File: src/rtl/etapa_mem_vectorial.sv
// etapa_mem_vectorial: vector memory stage splitting lane-packed vectors into per-element RAM accesses
module etapa_mem_vectorial #(
   parameter int LANES = 4,
   parameter int ELEM_W = 8,
   parameter int ADDR_W = 32,
   parameter int IMM_W = 8,
   parameter int DEST_W = 3,
   parameter int STRIDE_W = 8,
   localparam int VW = LANES*ELEM_W,
   localparam int VLW = $clog2(LANES+1)
) (
   input  logic                clk,
   input  logic                reset,
   input  logic                in_valid,
   output logic                in_ready,
   input  logic [1:0]          op,
   input  logic [VLW-1:0]      vl_in,
   input  logic [STRIDE_W-1:0] stride_in,
   input  logic                sel_mem,
   input  logic                ptr_clear,
   input  logic                sel_data,
   input  logic [VW-1:0]       data1_in,
   input  logic [VW-1:0]       result_alu,
   input  logic [IMM_W-1:0]    inmediate_in,
   input  logic [DEST_W-1:0]   dir_dest_in,
   output logic                mem_req,
   output logic                mem_wr,
   output logic [ADDR_W-1:0]   mem_addr,
   output logic [ELEM_W-1:0]   mem_wdata,
   input  logic [ELEM_W-1:0]   mem_rdata,
   input  logic                mem_ack,
   output logic                out_valid,
   input  logic                out_ready,
   output logic [VW-1:0]       mem_out,
   output logic [VW-1:0]       data,
   output logic [DEST_W-1:0]   dir_dest_out,
   output logic [IMM_W-1:0]    inmediate_out,
   output logic [ADDR_W-1:0]   pointer_out,
   output logic                busy
);
   typedef enum logic [1:0] {IDLE, ACCESS, DONE} state_t;
   state_t state;
   logic [1:0] op_q;
   logic [VLW-1:0] vl_q, idx, vl_c;
   logic [STRIDE_W-1:0] stride_q;
   logic [ADDR_W-1:0] base_q;
   logic clr_q, go;
   assign vl_c = vl_in > VLW'(LANES) ? VLW'(LANES) : vl_in;
   assign go = (op == 2'b01 || op == 2'b10) && vl_c != '0;
   assign mem_addr = base_q + ADDR_W'(idx) * ADDR_W'(stride_q);
   assign mem_wdata = data[idx*ELEM_W +: ELEM_W];
   always_ff @(posedge clk) begin
      if (reset) begin
         state <= IDLE;
         op_q <= '0;
         vl_q <= '0;
         idx <= '0;
         stride_q <= '0;
         base_q <= '0;
         clr_q <= 1'b0;
         data <= '0;
         inmediate_out <= '0;
         dir_dest_out <= '0;
         mem_out <= '0;
         pointer_out <= '0;
         in_ready <= 1'b1;
         busy <= 1'b0;
         mem_req <= 1'b0;
         mem_wr <= 1'b0;
         out_valid <= 1'b0;
      end else begin
         case (state)
            IDLE: if (in_valid) begin
               op_q <= op;
               vl_q <= vl_c;
               stride_q <= stride_in;
               base_q <= sel_mem ? ADDR_W'(inmediate_in) : pointer_out;
               data <= sel_data ? result_alu : data1_in;
               inmediate_out <= inmediate_in;
               dir_dest_out <= dir_dest_in;
               clr_q <= ptr_clear;
               mem_out <= '0;
               idx <= '0;
               state <= go ? ACCESS : DONE;
               mem_req <= go;
               mem_wr <= go && op == 2'b10;
               out_valid <= !go;
               in_ready <= 1'b0;
               busy <= 1'b1;
            end
            ACCESS: if (mem_ack) begin
               if (op_q == 2'b01) mem_out[idx*ELEM_W +: ELEM_W] <= mem_rdata;
               if (idx == vl_q - VLW'(1)) begin
                  state <= DONE;
                  mem_req <= 1'b0;
                  mem_wr <= 1'b0;
                  out_valid <= 1'b1;
               end else idx <= idx + VLW'(1);
            end
            DONE: if (out_ready) begin
               pointer_out <= clr_q ? '0 : base_q + ADDR_W'(vl_q) * ADDR_W'(stride_q);
               state <= IDLE;
               out_valid <= 1'b0;
               in_ready <= 1'b1;
               busy <= 1'b0;
            end
            default: state <= IDLE;
         endcase
      end
   end
endmodule

File: config.mk
export PLATFORM = asap7
export DESIGN_NAME = etapa_mem_vectorial
export DESIGN_NICKNAME = d
export VERILOG_FILES = /design/src/rtl/etapa_mem_vectorial.sv
export SDC_FILE = /design/constraint.sdc
export NUM_CORES = 1
export LEC_CHECK = 0
export BUFFER_PORTS_ARGS = -buffer_cell BUFx2_ASAP7_75t_R
export CAP_MARGIN = 20
export CELL_PAD_IN_SITES_DETAIL_PLACEMENT = 1
export CELL_PAD_IN_SITES_GLOBAL_PLACEMENT = 2
export CORE_ASPECT_RATIO = 1.1
export CORE_MARGIN = 3
export CORE_UTILIZATION = 35
export CORNER = BC
export CTS_CLUSTER_DIAMETER = 40
export CTS_CLUSTER_SIZE = 20
export DETAILED_ROUTE_END_ITERATION = 10
export PLACE_DENSITY_LB_ADDON = 0.1
export SLEW_MARGIN = 20
export SYNTH_ARGS = -nofsm -noshare
export SYNTH_HDL_FRONTEND = slang
export SYNTH_SLANG_ARGS = --single-unit
File: constraint.sdc
# times in ps, capacitances in fF
create_clock -name clk -period 550 [get_ports clk]
set_clock_uncertainty 10 [all_clocks]
set_input_delay 82.5 -clock clk [delete_from_list [all_inputs] [get_ports clk]]
set_output_delay 82.5 -clock clk [all_outputs]
set_load 1 [all_outputs]
After elaboration in Yosys (flattened, before gate mapping)

Index checks and enable logic that the tools add are counted.

Shifts and indexed selects: 3
Add/subtract/negate cells: 5
Magnitude comparators: 1
Reductions and logical operators: 17
Mux-type cells: 35
$mul: 2
Equal/unequal tests: 12

Operator list:

| cell                                                   | count |
|---|---|
| two-way mux 32 bit                                     | 6 |
| adder 32 x 11 -> 32 bit                                | 2 |
| case mux 32 bit (2 select lines)                       | 1 |
| negation 6 -> 34 bit                                   | 1 |
| variable shift 8 x 34 -> 32 bit (first input constant) | 1 |
| variable part select 8 x 34 -> 32 bit                  | 1 |
| bitwise mux 32 bit                                     | 1 |
| variable part select 32 x 7 -> 8 bit                   | 1 |
| multiplier 3 x 8 -> 11 bit                             | 2 |
| AND reduction 4 bit                                    | 4 |
| two-way mux 3 bit                                      | 4 |
| != test 2 bit (second input constant)                  | 6 |
| two-way mux 1 bit                                      | 11 |
| two-way mux 2 bit                                      | 5 |
| case mux 1 bit (2 select lines)                        | 4 |
| == test 2 x 1 -> 1 bit (second input constant)         | 3 |
| case mux 2 bit (3 select lines)                        | 1 |
| case mux 3 bit (2 select lines)                        | 1 |
| nonzero test 3 bit                                     | 2 |
| AND reduction 5 bit                                    | 1 |
| == test 2 bit (second input constant)                  | 2 |
| AND reduction 2 bit                                    | 2 |
| nonzero test 2 bit                                     | 2 |
| adder 3 x 1 -> 3 bit (second input constant)           | 1 |
| other kinds (9)                                        | 10 |

Register bits after elaboration: 163
Logic and storage cells: 92

Depth between registers and ports, before layout

Gate-level depths: netlist of run 1.

Depth in word-level cells: 7
Mapped depth: 17
Gate-level depth less buffers: 14

Least setup slack after synthesis of run 1

OpenSTA, ideal clock, no wires.

Path kind: register -> output
From: register idx[1]
To: output mem_addr[28]
Slack: 22.7 ps
Cell stages (with the launch flop): 17
Path buffers: 4
Arrival: 434.8 ps
Data required time: 457.5 ps
Cell sequence: DFFHQNx1 BUFx2 BUFx2 NOR2x1 XNOR2x2 XNOR2x2 FAx1 AO21x1 OR5x1 OA21x2 OA21x2 OA31x2 OA22x2 BUFx3 BUFx6f OR4x1 AND2x2

Word-level cells in the longest chain between the ends: 2

RTL lines:

| what                       | line | source |
|---|---|---|
| start: declaration         | 44   | `logic [VLW-1:0] vl_q, idx, vl_c;` |
| start signal: assignment   | 98   | `end else idx <= idx + VLW'(1);` |
| multiplier 3 x 8 -> 11 bit | 50   | `assign mem_addr = base_q + ADDR_W'(idx) * ADDR_W'(stride_q);` |
| adder 32 x 11 -> 32 bit    | 50   |  |
| end: declaration           | 28   | `output logic [ADDR_W-1:0] mem_addr,` |

Every way passes these cells.

Worst setup path after layout of run 1

From: register idx[1]
To: output mem_addr[16]

The elaborated chain is that of the path after synthesis.

==> flow_summary_export.csv, run 1 <==
group,metric,value,unit
drt,route.detailed.drc,0,
drt,drtIter0Drc,302,
drt,routed_via_density,7.03,
grt,grt_pass1_wl,6.73,mm
logic_synthesis,synth_xor_area_frac,0.0773,
drt,dr_wl_m3,2.02,mm
grt,grt_max_degree,82,
grt,grt_use_total,0.0755,
sta,min_period,541,ps
critical_path,slowest_stage,"FAx1",
logic_synthesis,synthAdderAreaFrac,0.0464,
logic_synthesis,synthSimpleGateAreaFrac,0.209,
floorplanning,ios,256,
power,ir_drop,3030,µV
clock_network,cts_root_buffer,"BUFx8",
logic_synthesis,ys_seq_area_frac,0.309,
critical_path,startpoint_type,"register",
logic_synthesis,synth_area,154,µm²
drt,vias,11600,
final_layout,nFillCells,2800,
sta,finalSetupTns,0,ps
final_layout,diodes,0,
sta,setup_viol,0,
clock_network,cts_buffers,17,
sta,tightest_slew,218,ps
final_layout,layout-drive-gt1-share,0.444,
critical_path,path_cells,"BUFx3, NOR2x1, FAx1, INVx1, FAx1, OR2x2, MAJx2, MAJx2, OA21x2, OA31x2, OA22x2, BUFx6f, OR4x1, XNOR2x2, BUFx2",
critical_path,end_kind,"output pin",
critical_path,worstPathArrival,448,ps
sta,slew_violations,0,
clock_network,htree_num_levels,4,
floorplanning,dieArea,727,µm²
critical_path,crit_required,458,ps
floorplanning,fp.dieW,26.0,µm
clock_network,clock_latency,63,ps
placed_design,routabilityCongestion,0.575,
min_path,min_path_type,"register to register",
final_layout,fin_util,0.426,
logic_synthesis,synth_comb_area_leader,"compound AO/OA/AOI/OAI gates",
critical_path,criticalPathCategory,"register to output pin",
grt,first_global_vias,11100,
clock_network,cts_buffer_depth,2,
logic_synthesis,synthArstFlopShare,0,
clock_network,clk_pin_slew,10,ps
sta,finalHoldViolations,0,
sta,timing.slew.headroom,0.319,
power,p_per_area,7640,nW/µm²
drt,wl,4.65,mm
drt,wl_m4,700,µm
final_layout,area_delta_synth_final,19.2,%
logic_synthesis,ys_warn_count,1,
run,cap_violations,0,
grt,grt_remaining_overflow,0,
logic_synthesis,syn_area_per_cell,0.123,µm²
logic_synthesis,synthFlopType,"DFFHQNx1",
critical_path,cp_max_fo,7,
floorplanning,die_h,28.0,µm
final_layout,fin_nets,1607,
floorplanning,coreArea,430,µm²
logic_synthesis,ys_ff_latch,163,
grt,use_m3,0.136,
logic_synthesis,syn-num-nets,1377,
grt,use_m2,0.146,
run_status,outcome,"finished, final reports clean",
placed_design,portBuffers,255,
drt,post_drt_wl_per_cell,2.82,µm
logic_synthesis,synth_cell_type_count,38,
drt,m2Wirelength,1.71,mm
floorplanning,num_rows,80,
power,p_leak,122,nW
clock_network,cts_tree,"done",
placed_design,place_hpwl,3.65,mm
grt,grt_util_m4,0.0645,
critical_path,critical-path-max-stage-delay,52,ps
sta,grt_setup_unrepaired,"yes",
grt,grt_busiest_layer,"M2",
drt,antenna_left,0,
logic_synthesis,synth_compound_area_frac,0.250,
logic_synthesis,syn_inst,1249,
sta,period_share,0.984,
clock_network,cts.sinks,163,
sta,fmax,1850,MHz
drt,dr.pass1.iters,4,
floorplanning,start_util,0.357,
[through the flow]
step / area, µm² / hold WS (ps) / setup WS (ps) / cells / power [W]
2_1_floorplan: 154 / 24.5 / 22.7 / 1249 / 0.000730
4_1_cts: 182 / 21.8 / 0.727 / 1640 / 0.00141
5_1_grt: 183 / 23.1 / -6.21 / 1650 / 0.00144
6_report: 183 / 22.0 / 9.02 / 1650 / 0.00140
3_5_place_dp: 171 / 25.3 / 31.5 / 1585 / 0.000805
3_3_place_gp: 171 / 25.0 / 35.3 / 1585 / 0.000806
[synthesized netlist by cell type, types with 2 or more instances]
master    number  area, µm²
AO22x1        10       1.31
NOR2x1        93       8.14
NOR3x1         7       1.12
INVx1        205       8.97
AO221x1        4      0.583
FAx1          24       4.90
AO21x1        46       4.02
AOI211x1      41       7.17
DFFHQNx1     163       47.5
AO31x2         2      0.467
XNOR2x2       51       8.18
AOI21x1        6      0.700
OA22x2         6      0.875
OAI22x1       26       3.79
NAND2x1       83       7.26
AO32x1        30       3.50
XOR2x2        22       3.53
MAJx2         17       2.23
OR3x1         45       3.94
BUFx3          3      0.262
OR4x1         14       1.43
OR5x1          5      0.583
OA21x2        34       3.47
OA211x2       89       10.4
AND4x1         3      0.306
AND3x1        19       1.66
OR2x2         28       2.45
AND2x2        55       4.81
BUFx6f         4      0.583
BUFx2         92       6.71
OAI21x1       15       1.75
[cell type report]
type,instances,area (µm²),area share
clock buffers,28,7.68,0.0420
flip-flops and latches,163,47.6,0.260
multi-input cells,781,89.8,0.491
inverters,205,8.98,0.0490
repair buffers,311,23.9,0.131
well taps,160,4.67,0.0255
clock inverters,2,0.423,0.00231
[layer usage]
metal | vias up | part of all wire
M7 | - | 0
M6 | 0 | 0
M5 | 0 | 0.045
M4 | 131 | 0.15
M3 | 517 | 0.44
M2 | 6394 | 0.37
M1 | 4560 | -
[power breakdown]
part	total, W	switching [W]	internal, W
clock network	0.000601	0.000200	0.000401
registers	0.000510	0.0000235	0.000487
logic	0.000287	0.000152	0.000135
total	0.00140	0.000375	0.00102
[worst paths after layout]
check	cells after the start	startpoint	end	slack, ps
min reg2reg	1	pointer_out[11]	base_q[11]	22
min	1	pointer_out[11]	base_q[11]	22
max reg2reg	16	stride_q[1]	pointer_out[16]	96
max	15	idx[1]	mem_addr[16]	9
[cell families after synthesis]
logic type | count (synthesis)
AND/OR/NAND/NOR | 355
XOR/XNOR | 74
buffers and inverters | 305
AO/OA/AOI/OAI | 311
adder cells (fa/ha/maj) | 41
flip-flops | 163
[timing repair]
item                                    in CTS  in global routing
pin swaps                                    7                 19
endpoints found under the hold margin        0                  0
hold buffers                                 0                  0
endpoints found under the setup margin      21                 17
gates resized for setup                     11                 10
setup buffers                               25                 11
[cells in the final DEF (no fill, tap or decap), types with 2 or more instances in the layout]
cell type  synthesis  final
BUFx16f            0     16
AO32x1            30     30
OA211x2           89     89
OR3x1             45     45
DFFHQNx1         163    158
BUFx4f             1      3
INVx1            205    204
AND2x2            55     55
DFFHQNx2           0      5
OR4x1             14     14
OAI22x1           26     26
OR5x1              5      5
BUFx2             92    255
AO22x1            10     10
XNOR2x2           51     51
OAI21x1           15     15
NOR2x2             1      7
AO221x1            4      4
OA22x2             6      6
AO31x2             2      2
BUFx3              3     49
NOR3x1             7      7
AOI211x1          41     41
NAND2x1           83     83
BUFx6f             4      7
AND3x1            19     19
NOR2x1            93     87
AND4x1             3      3
XOR2x2            22     22
MAJx2             17     17
BUFx12             0      7
AOI21x1            6      6
OA21x2            34     34
OR2x2             28     28
AO21x1            46     46
FAx1              24     24
[registers in the layout, summed over array words and instances (netlist names), 2 cells and up]
| register | flops |
|---|---|
| mem_out | 32 |
| inmediate_out | 8 |
| pointer_out | 32 |
| state | 2 |
| op_q | 2 |
| dir_dest_out | 3 |
| base_q | 32 |
| vl_q | 3 |
| idx | 3 |
| stride_q | 8 |
| data | 32 |
[worst max-delay path: cells and delay by family (launching register included)]
kind / cells / cell delay (ps)
AO/OA/AOI/OAI: 3 / 65
XOR/XNOR: 1 / 21
adder cells (fa/ha/maj): 4 / 121
buffers and inverters: 4 / 64
flip-flops: 1 / 51
AND/OR/NAND/NOR: 3 / 59
Power figures use the tool's default switching activity.
==> run 2, diff against run 1 <==
Settings changed: CORE_ASPECT_RATIO 1.1 to not set.
==> run 2 against run 1 <==
Net effect:
- sequential cell count stayed put
- critical path type unchanged
- global-route usage is 0.12 points higher
- combinational power hardly changed
- count of clock-buffer cells in the layout is 6 lower
- die area hardly changed
- wire length is 2.3% higher
- final cell count is 0.61% lower
- worst hold slack better by 0.54 ps
- register-to-register slack worse by 14 ps
- non-clock buffer count is 4 lower
- power is 12% lower
- clock power is 27% lower
==> flow_summary_export.csv, run 2 (same netlist as run 1, synthesis figures left out) <==
group,metric,value,unit
placed_design,portBuffers,255,
critical_path,criticalPathCategory,"register to output pin",
sta,finalSetupTns,0,ps
drt,post_drt_wl_per_cell,2.90,µm
sta,min_period,543,ps
power,p_total,0.00123,W
placed_design,dp.cells,1574,
critical_path,end_kind,"output pin",
clock_network,cts.sinks,163,
run_status,outcome,"finished, final reports clean",
run,cap_violations,0,
sta,slew_violations,0,
critical_path,critical-path-max-stage-delay,54,ps
drt,wl_m4,642,µm
drt,route.detailed.drc,0,
power,p_per_area,6820,nW/µm²
floorplanning,ios,256,
final_layout,layout-drive-gt1-share,0.445,
clock_network,cts_buffers,17,
grt,grt_use_total,0.0767,
floorplanning,start_util,0.358,
floorplanning,coreArea,429,µm²
drt,routed_via_density,7.16,
drt,wl,4.75,mm
floorplanning,fp.dieW,27.0,µm
sta,period_share,0.987,
final_layout,layout_common_cells,"BUFx2, INVx1, DFFHQNx1",
grt,grt_remaining_overflow,0,
drt,antenna_left,0,
final_layout,diodes,0,
grt,grt_max_degree,82,
drt,drtIter0Drc,214,
clock_network,hold_buffers,0,
clock_network,htree_num_levels,4,
critical_path,worstPathArrival,450,ps
sta,setup_ws,7.21,ps
floorplanning,num_rows,76,
placed_design,place_ws,26.2,ps
drt,dr_wl_m3,1.93,mm
final_layout,area_delta_synth_final,17.5,%
critical_path,cp_max_fo,6,
drt,m2Wirelength,1.90,mm
critical_path,slowest_stage,"DFFHQNx2",
placed_design,place_hpwl,3.68,mm
clock_network,cts_buffer_depth,2,
final_layout,multi_input_area,90.0,µm²
power,p_leak,119,nW
final_layout,fin_nets,1603,
final_layout,layout_commonest_cell,"BUFx2",
sta,finalHoldViolations,0,
power,ir_drop,2730,µV
final_layout,seqCellArea,47.6,µm²
floorplanning,dieArea,726,µm²
clock_network,clock_latency,68,ps
final_layout,finalNonFillerCells,1640,
clock_network,clk_pin_slew,14,ps
min_path,min_path_type,"register to register",
drt,dr.pass1.iters,4,
sta,tightest_slew,200,ps
final_layout,nFillCells,2809,
floorplanning,die_h,27.0,µm
critical_path,crit_required,458,ps
grt,grt_pass1_wl,6.86,mm
sta,grt_setup_unrepaired,"yes",
clock_network,cts_tree,"done",
placed_design,routabilityCongestion,0.565,
grt,first_global_vias,11100,
drt,vias,11700,
clock_network,cts_root_buffer,"BUFx4",
sta,fmax,1840,MHz
sta,timing.slew.headroom,0.376,
critical_path,path_cells,"BUFx3, NOR2x2, FAx1, INVx1, FAx1, OR2x2, MAJx2, MAJx2, OA21x2, OA31x2, OA22x2, BUFx6f, OR4x1, XNOR2x2, BUFx3",
sta,setup_viol,0,
critical_path,startpoint_type,"register",
## run 2: changes by cell type in the layout (fill, tap and decap cells not counted), moves of 2 or more
cell | previous run | this run
BUFx10 | 0 | 16
BUFx12 | 7 | 1
BUFx16f | 16 | 0
BUFx2 | 255 | 249
DFFHQNx1 | 158 | 156
DFFHQNx2 | 5 | 7
INVx3 | 0 | 2
INVx5 | 1 | 3
INVx6 | 0 | 3
## run 2: area by class of cell
cell class	count	share of cell area
sequential	163	0.264
multi-input combinational	781	0.498
clock inverter	10	0.00816
clock buffer	22	0.0241
tap	152	0.0245
inverter	205	0.0497
timing repair buffer	307	0.131
## run 2: worst max-delay path: cells and delay by family (launching register included)
kind	cells	cell delay (ps)
XOR/XNOR	1	21
AND/OR/NAND/NOR	3	58
adder cells (fa/ha/maj)	4	119
flip-flops	1	54
AO/OA/AOI/OAI	3	63
buffers and inverters	4	64
## run 2: metal layers
metal | part of all wire | global-route usage
M2 | 0.40 | 0.163
M3 | 0.41 | 0.128
M4 | 0.14 | 0.0560
M5 | 0.059 | 0.0343
M6 | 0 | 0
M7 | 0 | 0
## run 2: per-stage QoR
| stage | util | instance area, µm² | hold WS [ps] |
|---|---|---|---|
| after global placement | 0.398 | 171 | 24.8 |
| final | 0.421 | 181 | 22.6 |
| after floorplan | - | 154 | 24.5 |
| after global routing | 0.421 | 181 | 16.2 |
| after CTS | 0.418 | 179 | 18.8 |
| after detailed placement | 0.398 | 171 | 25.2 |
## run 2: power by group
part | internal, W | leakage (nW) | total [W] | switching (W)
clock | 0.000235 | 4.96 | 0.000437 | 0.000202
sequential | 0.000485 | 26.9 | 0.000510 | 0.0000252
combinational | 0.000134 | 87.5 | 0.000285 | 0.000151
total | 0.000854 | 119 | 0.00123 | 0.000379
## run 2: repair_timing
action,in CTS,in global routing
setup buffers,23,11
setup endpoints to repair,22,17
endpoints found under the hold margin,0,0
pin swaps,12,38
gates resized for setup,10,16
## run 2: path summary, 6_finish.rpt
path | startpoint | endpoint | slack (ps) | cells past startpoint
worst max register to register | stride_q[1] | pointer_out[16] | 82 | 16
worst min-delay path | pointer_out[28] | base_q[28] | 23 | 1
worst max-delay path | idx[0] | mem_addr[16] | 7 | 15
worst min register to register | pointer_out[28] | base_q[28] | 23 | 1
==> run 3, diff against run 2 <==
Settings changed: ABC_CLOCK_PERIOD_IN_PS set to 550, PLACE_DENSITY set to 0.8, PLACE_DENSITY_LB_ADDON 0.1 to not set.
==> run 3 against run 2 <==
Net effect:
- global-route usage is 0.29 points lower
- cell area rose by 0.64%
- critical path type unchanged
- combinational power hardly changed
- highest routed layer unchanged
- final cell count increased by 0.24%
- worst setup slack lost 5.5 ps
- critical endpoint is now mem_addr[18]
- die area unchanged
- critical path depth fell by 1
==> flow_summary_export.csv, run 3 (same netlist as run 1, synthesis figures left out) <==
group,metric,value,unit
drt,wl_m4,628,µm
drt,route.detailed.drc,0,
grt,first_global_vias,11200,
floorplanning,fp.dieW,27.0,µm
clock_network,clk_pin_slew,13,ps
clock_network,cts_buffer_depth,2,
critical_path,crit_required,458,ps
clock_network,cts.sinks,163,
final_layout,layout-drive-gt1-share,0.444,
grt,grt_max_degree,82,
power,p_per_area,6990,nW/µm²
critical_path,cp_max_fo,7,
drt,wl,4.55,mm
placed_design,routabilityCongestion,0.557,
sta,grt_setup_unrepaired,"yes",
final_layout,multi_input_area,90.0,µm²
final_layout,finalNonFillerCells,1644,
clock_network,cts_root_buffer,"BUFx4",
drt,routed_via_density,7.11,
clock_network,clock_latency,72,ps
sta,period_share,0.997,
sta,setup_ws,1.74,ps
clock_network,cts_tree,"done",
critical_path,cp-startpoint,"idx[0]",
run,cap_violations,0,
drt,m2Wirelength,1.66,mm
grt,grt_pass1_wl,6.66,mm
placed_design,portBuffers,255,
placed_design,place_ws,27.5,ps
final_layout,nFillCells,2783,
final_layout,diodes,0,
critical_path,crit_end,"mem_addr[18]",
critical_path,r2r-end,"pointer_out[16]",
critical_path,criticalPathCategory,"register to output pin",
final_layout,layout_commonest_cell,"BUFx2",
power,ir_drop,4100,µV
drt,dr.pass1.iters,4,
drt,vias,11700,
drt,post_drt_wl_per_cell,2.77,µm
clock_network,cts_buffers,17,
critical_path,r2r_slack,86,ps
power,p_leak,121,nW
sta,finalSetupTns,0,ps
sta,min_period,548,ps
grt,grt_remaining_overflow,0,
critical_path,worstPathArrival,456,ps
floorplanning,start_util,0.358,
critical_path,end_kind,"output pin",
min_path,min_path_type,"input pin to register",
sta,slew_violations,0,
final_layout,fin_nets,1607,
clock_network,htree_num_levels,4,
final_layout,area_delta_synth_final,18.3,%
drt,drtIter0Drc,220,
placed_design,place_hpwl,3.55,mm
placed_design,placedInstanceArea,171,µm²
floorplanning,ios,256,
placed_design,dp.cells,1576,
sta,setup_viol,0,
sta,timing.slew.headroom,0.286,
drt,dr_wl_m3,2.05,mm
power,p_total,0.00127,W
final_layout,fin_area,182,µm²
sta,tightest_slew,229,ps
final_layout,seqCellArea,47.6,µm²
drt,antenna_left,0,
critical_path,timing.rr.start,"vl_q[1]",
floorplanning,coreArea,429,µm²
final_layout,layout_common_cells,"BUFx2, INVx1, DFFHQNx1",
floorplanning,num_rows,76,
run_status,outcome,"finished, final reports clean",
sta,finalHoldViolations,0,
floorplanning,die_h,27.0,µm
critical_path,startpoint_type,"register",
grt,grt_use_total,0.0739,
floorplanning,dieArea,726,µm²
sta,fmax,1820,MHz
critical_path,r2r_cells,13,
[run 3: cell types whose count changed in the layout (fill, tap and decap cells not counted), sizes merged]
cell	before	now
BUF	329	336
CKINVDC	2	1
INV	213	211
[run 3: how the worst min path moves through the flow]
stage | start | endpoint | depth (start not counted)
4_1_cts | out_ready | state[1] | 3
5_1_grt | out_ready | state[1] | 3
2_1_floorplan | base_q[8] | base_q[8] | 1
3_5_place_dp | pointer_out[23] | base_q[23] | 1
6_report | out_ready | state[1] | 3
3_3_place_gp | pointer_out[12] | base_q[12] | 1
[run 3: cell type report]
type / instances / area share
Clock buffer: 25 / 0.0298
Clock inverter: 7 / 0.00449
Inverter: 205 / 0.0494
Multi-Input combinational cell: 781 / 0.496
Sequential cell: 163 / 0.262
Tap cell: 152 / 0.0244
Timing Repair Buffer: 311 / 0.135
[run 3: where the power goes]
part | internal, W | switching, W | total [W]
Clock | 0.000287 | 0.000189 | 0.000477
Combinational | 0.000135 | 0.000149 | 0.000284
Sequential | 0.000485 | 0.0000254 | 0.000510
[run 3: critical path, cell delays in order (launching register included)]
cell      delay [ps]
DFFHQNx2          56
NOR2x1            18
XNOR2x2           24
XNOR2x2           26
FAx1              43
AO21x1            23
OR5x1             33
OA21x2            13
OA21x2            15
OA31x2            19
OA22x2            28
BUFx6f            21
OR3x1             23
XOR2x2            24
BUFx3             12
[run 3: metrics by stage]
stage | utilization | hold slack (ps)
final | 0.424 | 21.2
after global placement | 0.398 | 24.8
after global routing | 0.424 | 13.7
after CTS | 0.420 | 20.3
after detailed placement | 0.398 | 25.4
after floorplan | - | 24.5
[run 3: timing repair]
item / CTS / global route
hold endpoints to repair: 0 / 0
setup buffers: 28 / 7
endpoints found under the setup margin: 21 / 21
cloned: 0 / 0
hold buffers: 0 / 0
pin swaps: 21 / 24
gates resized for setup: 13 / 23
[run 3: metal layers]
metal	global-route usage	share of wire	vias up
M2	0.144	0.36	6421
M4	0.0574	0.14	160
M3	0.137	0.45	541
M6	0	0	0
M5	0.0256	0.048	0
M7	0	0	-
M1	-	-	4560
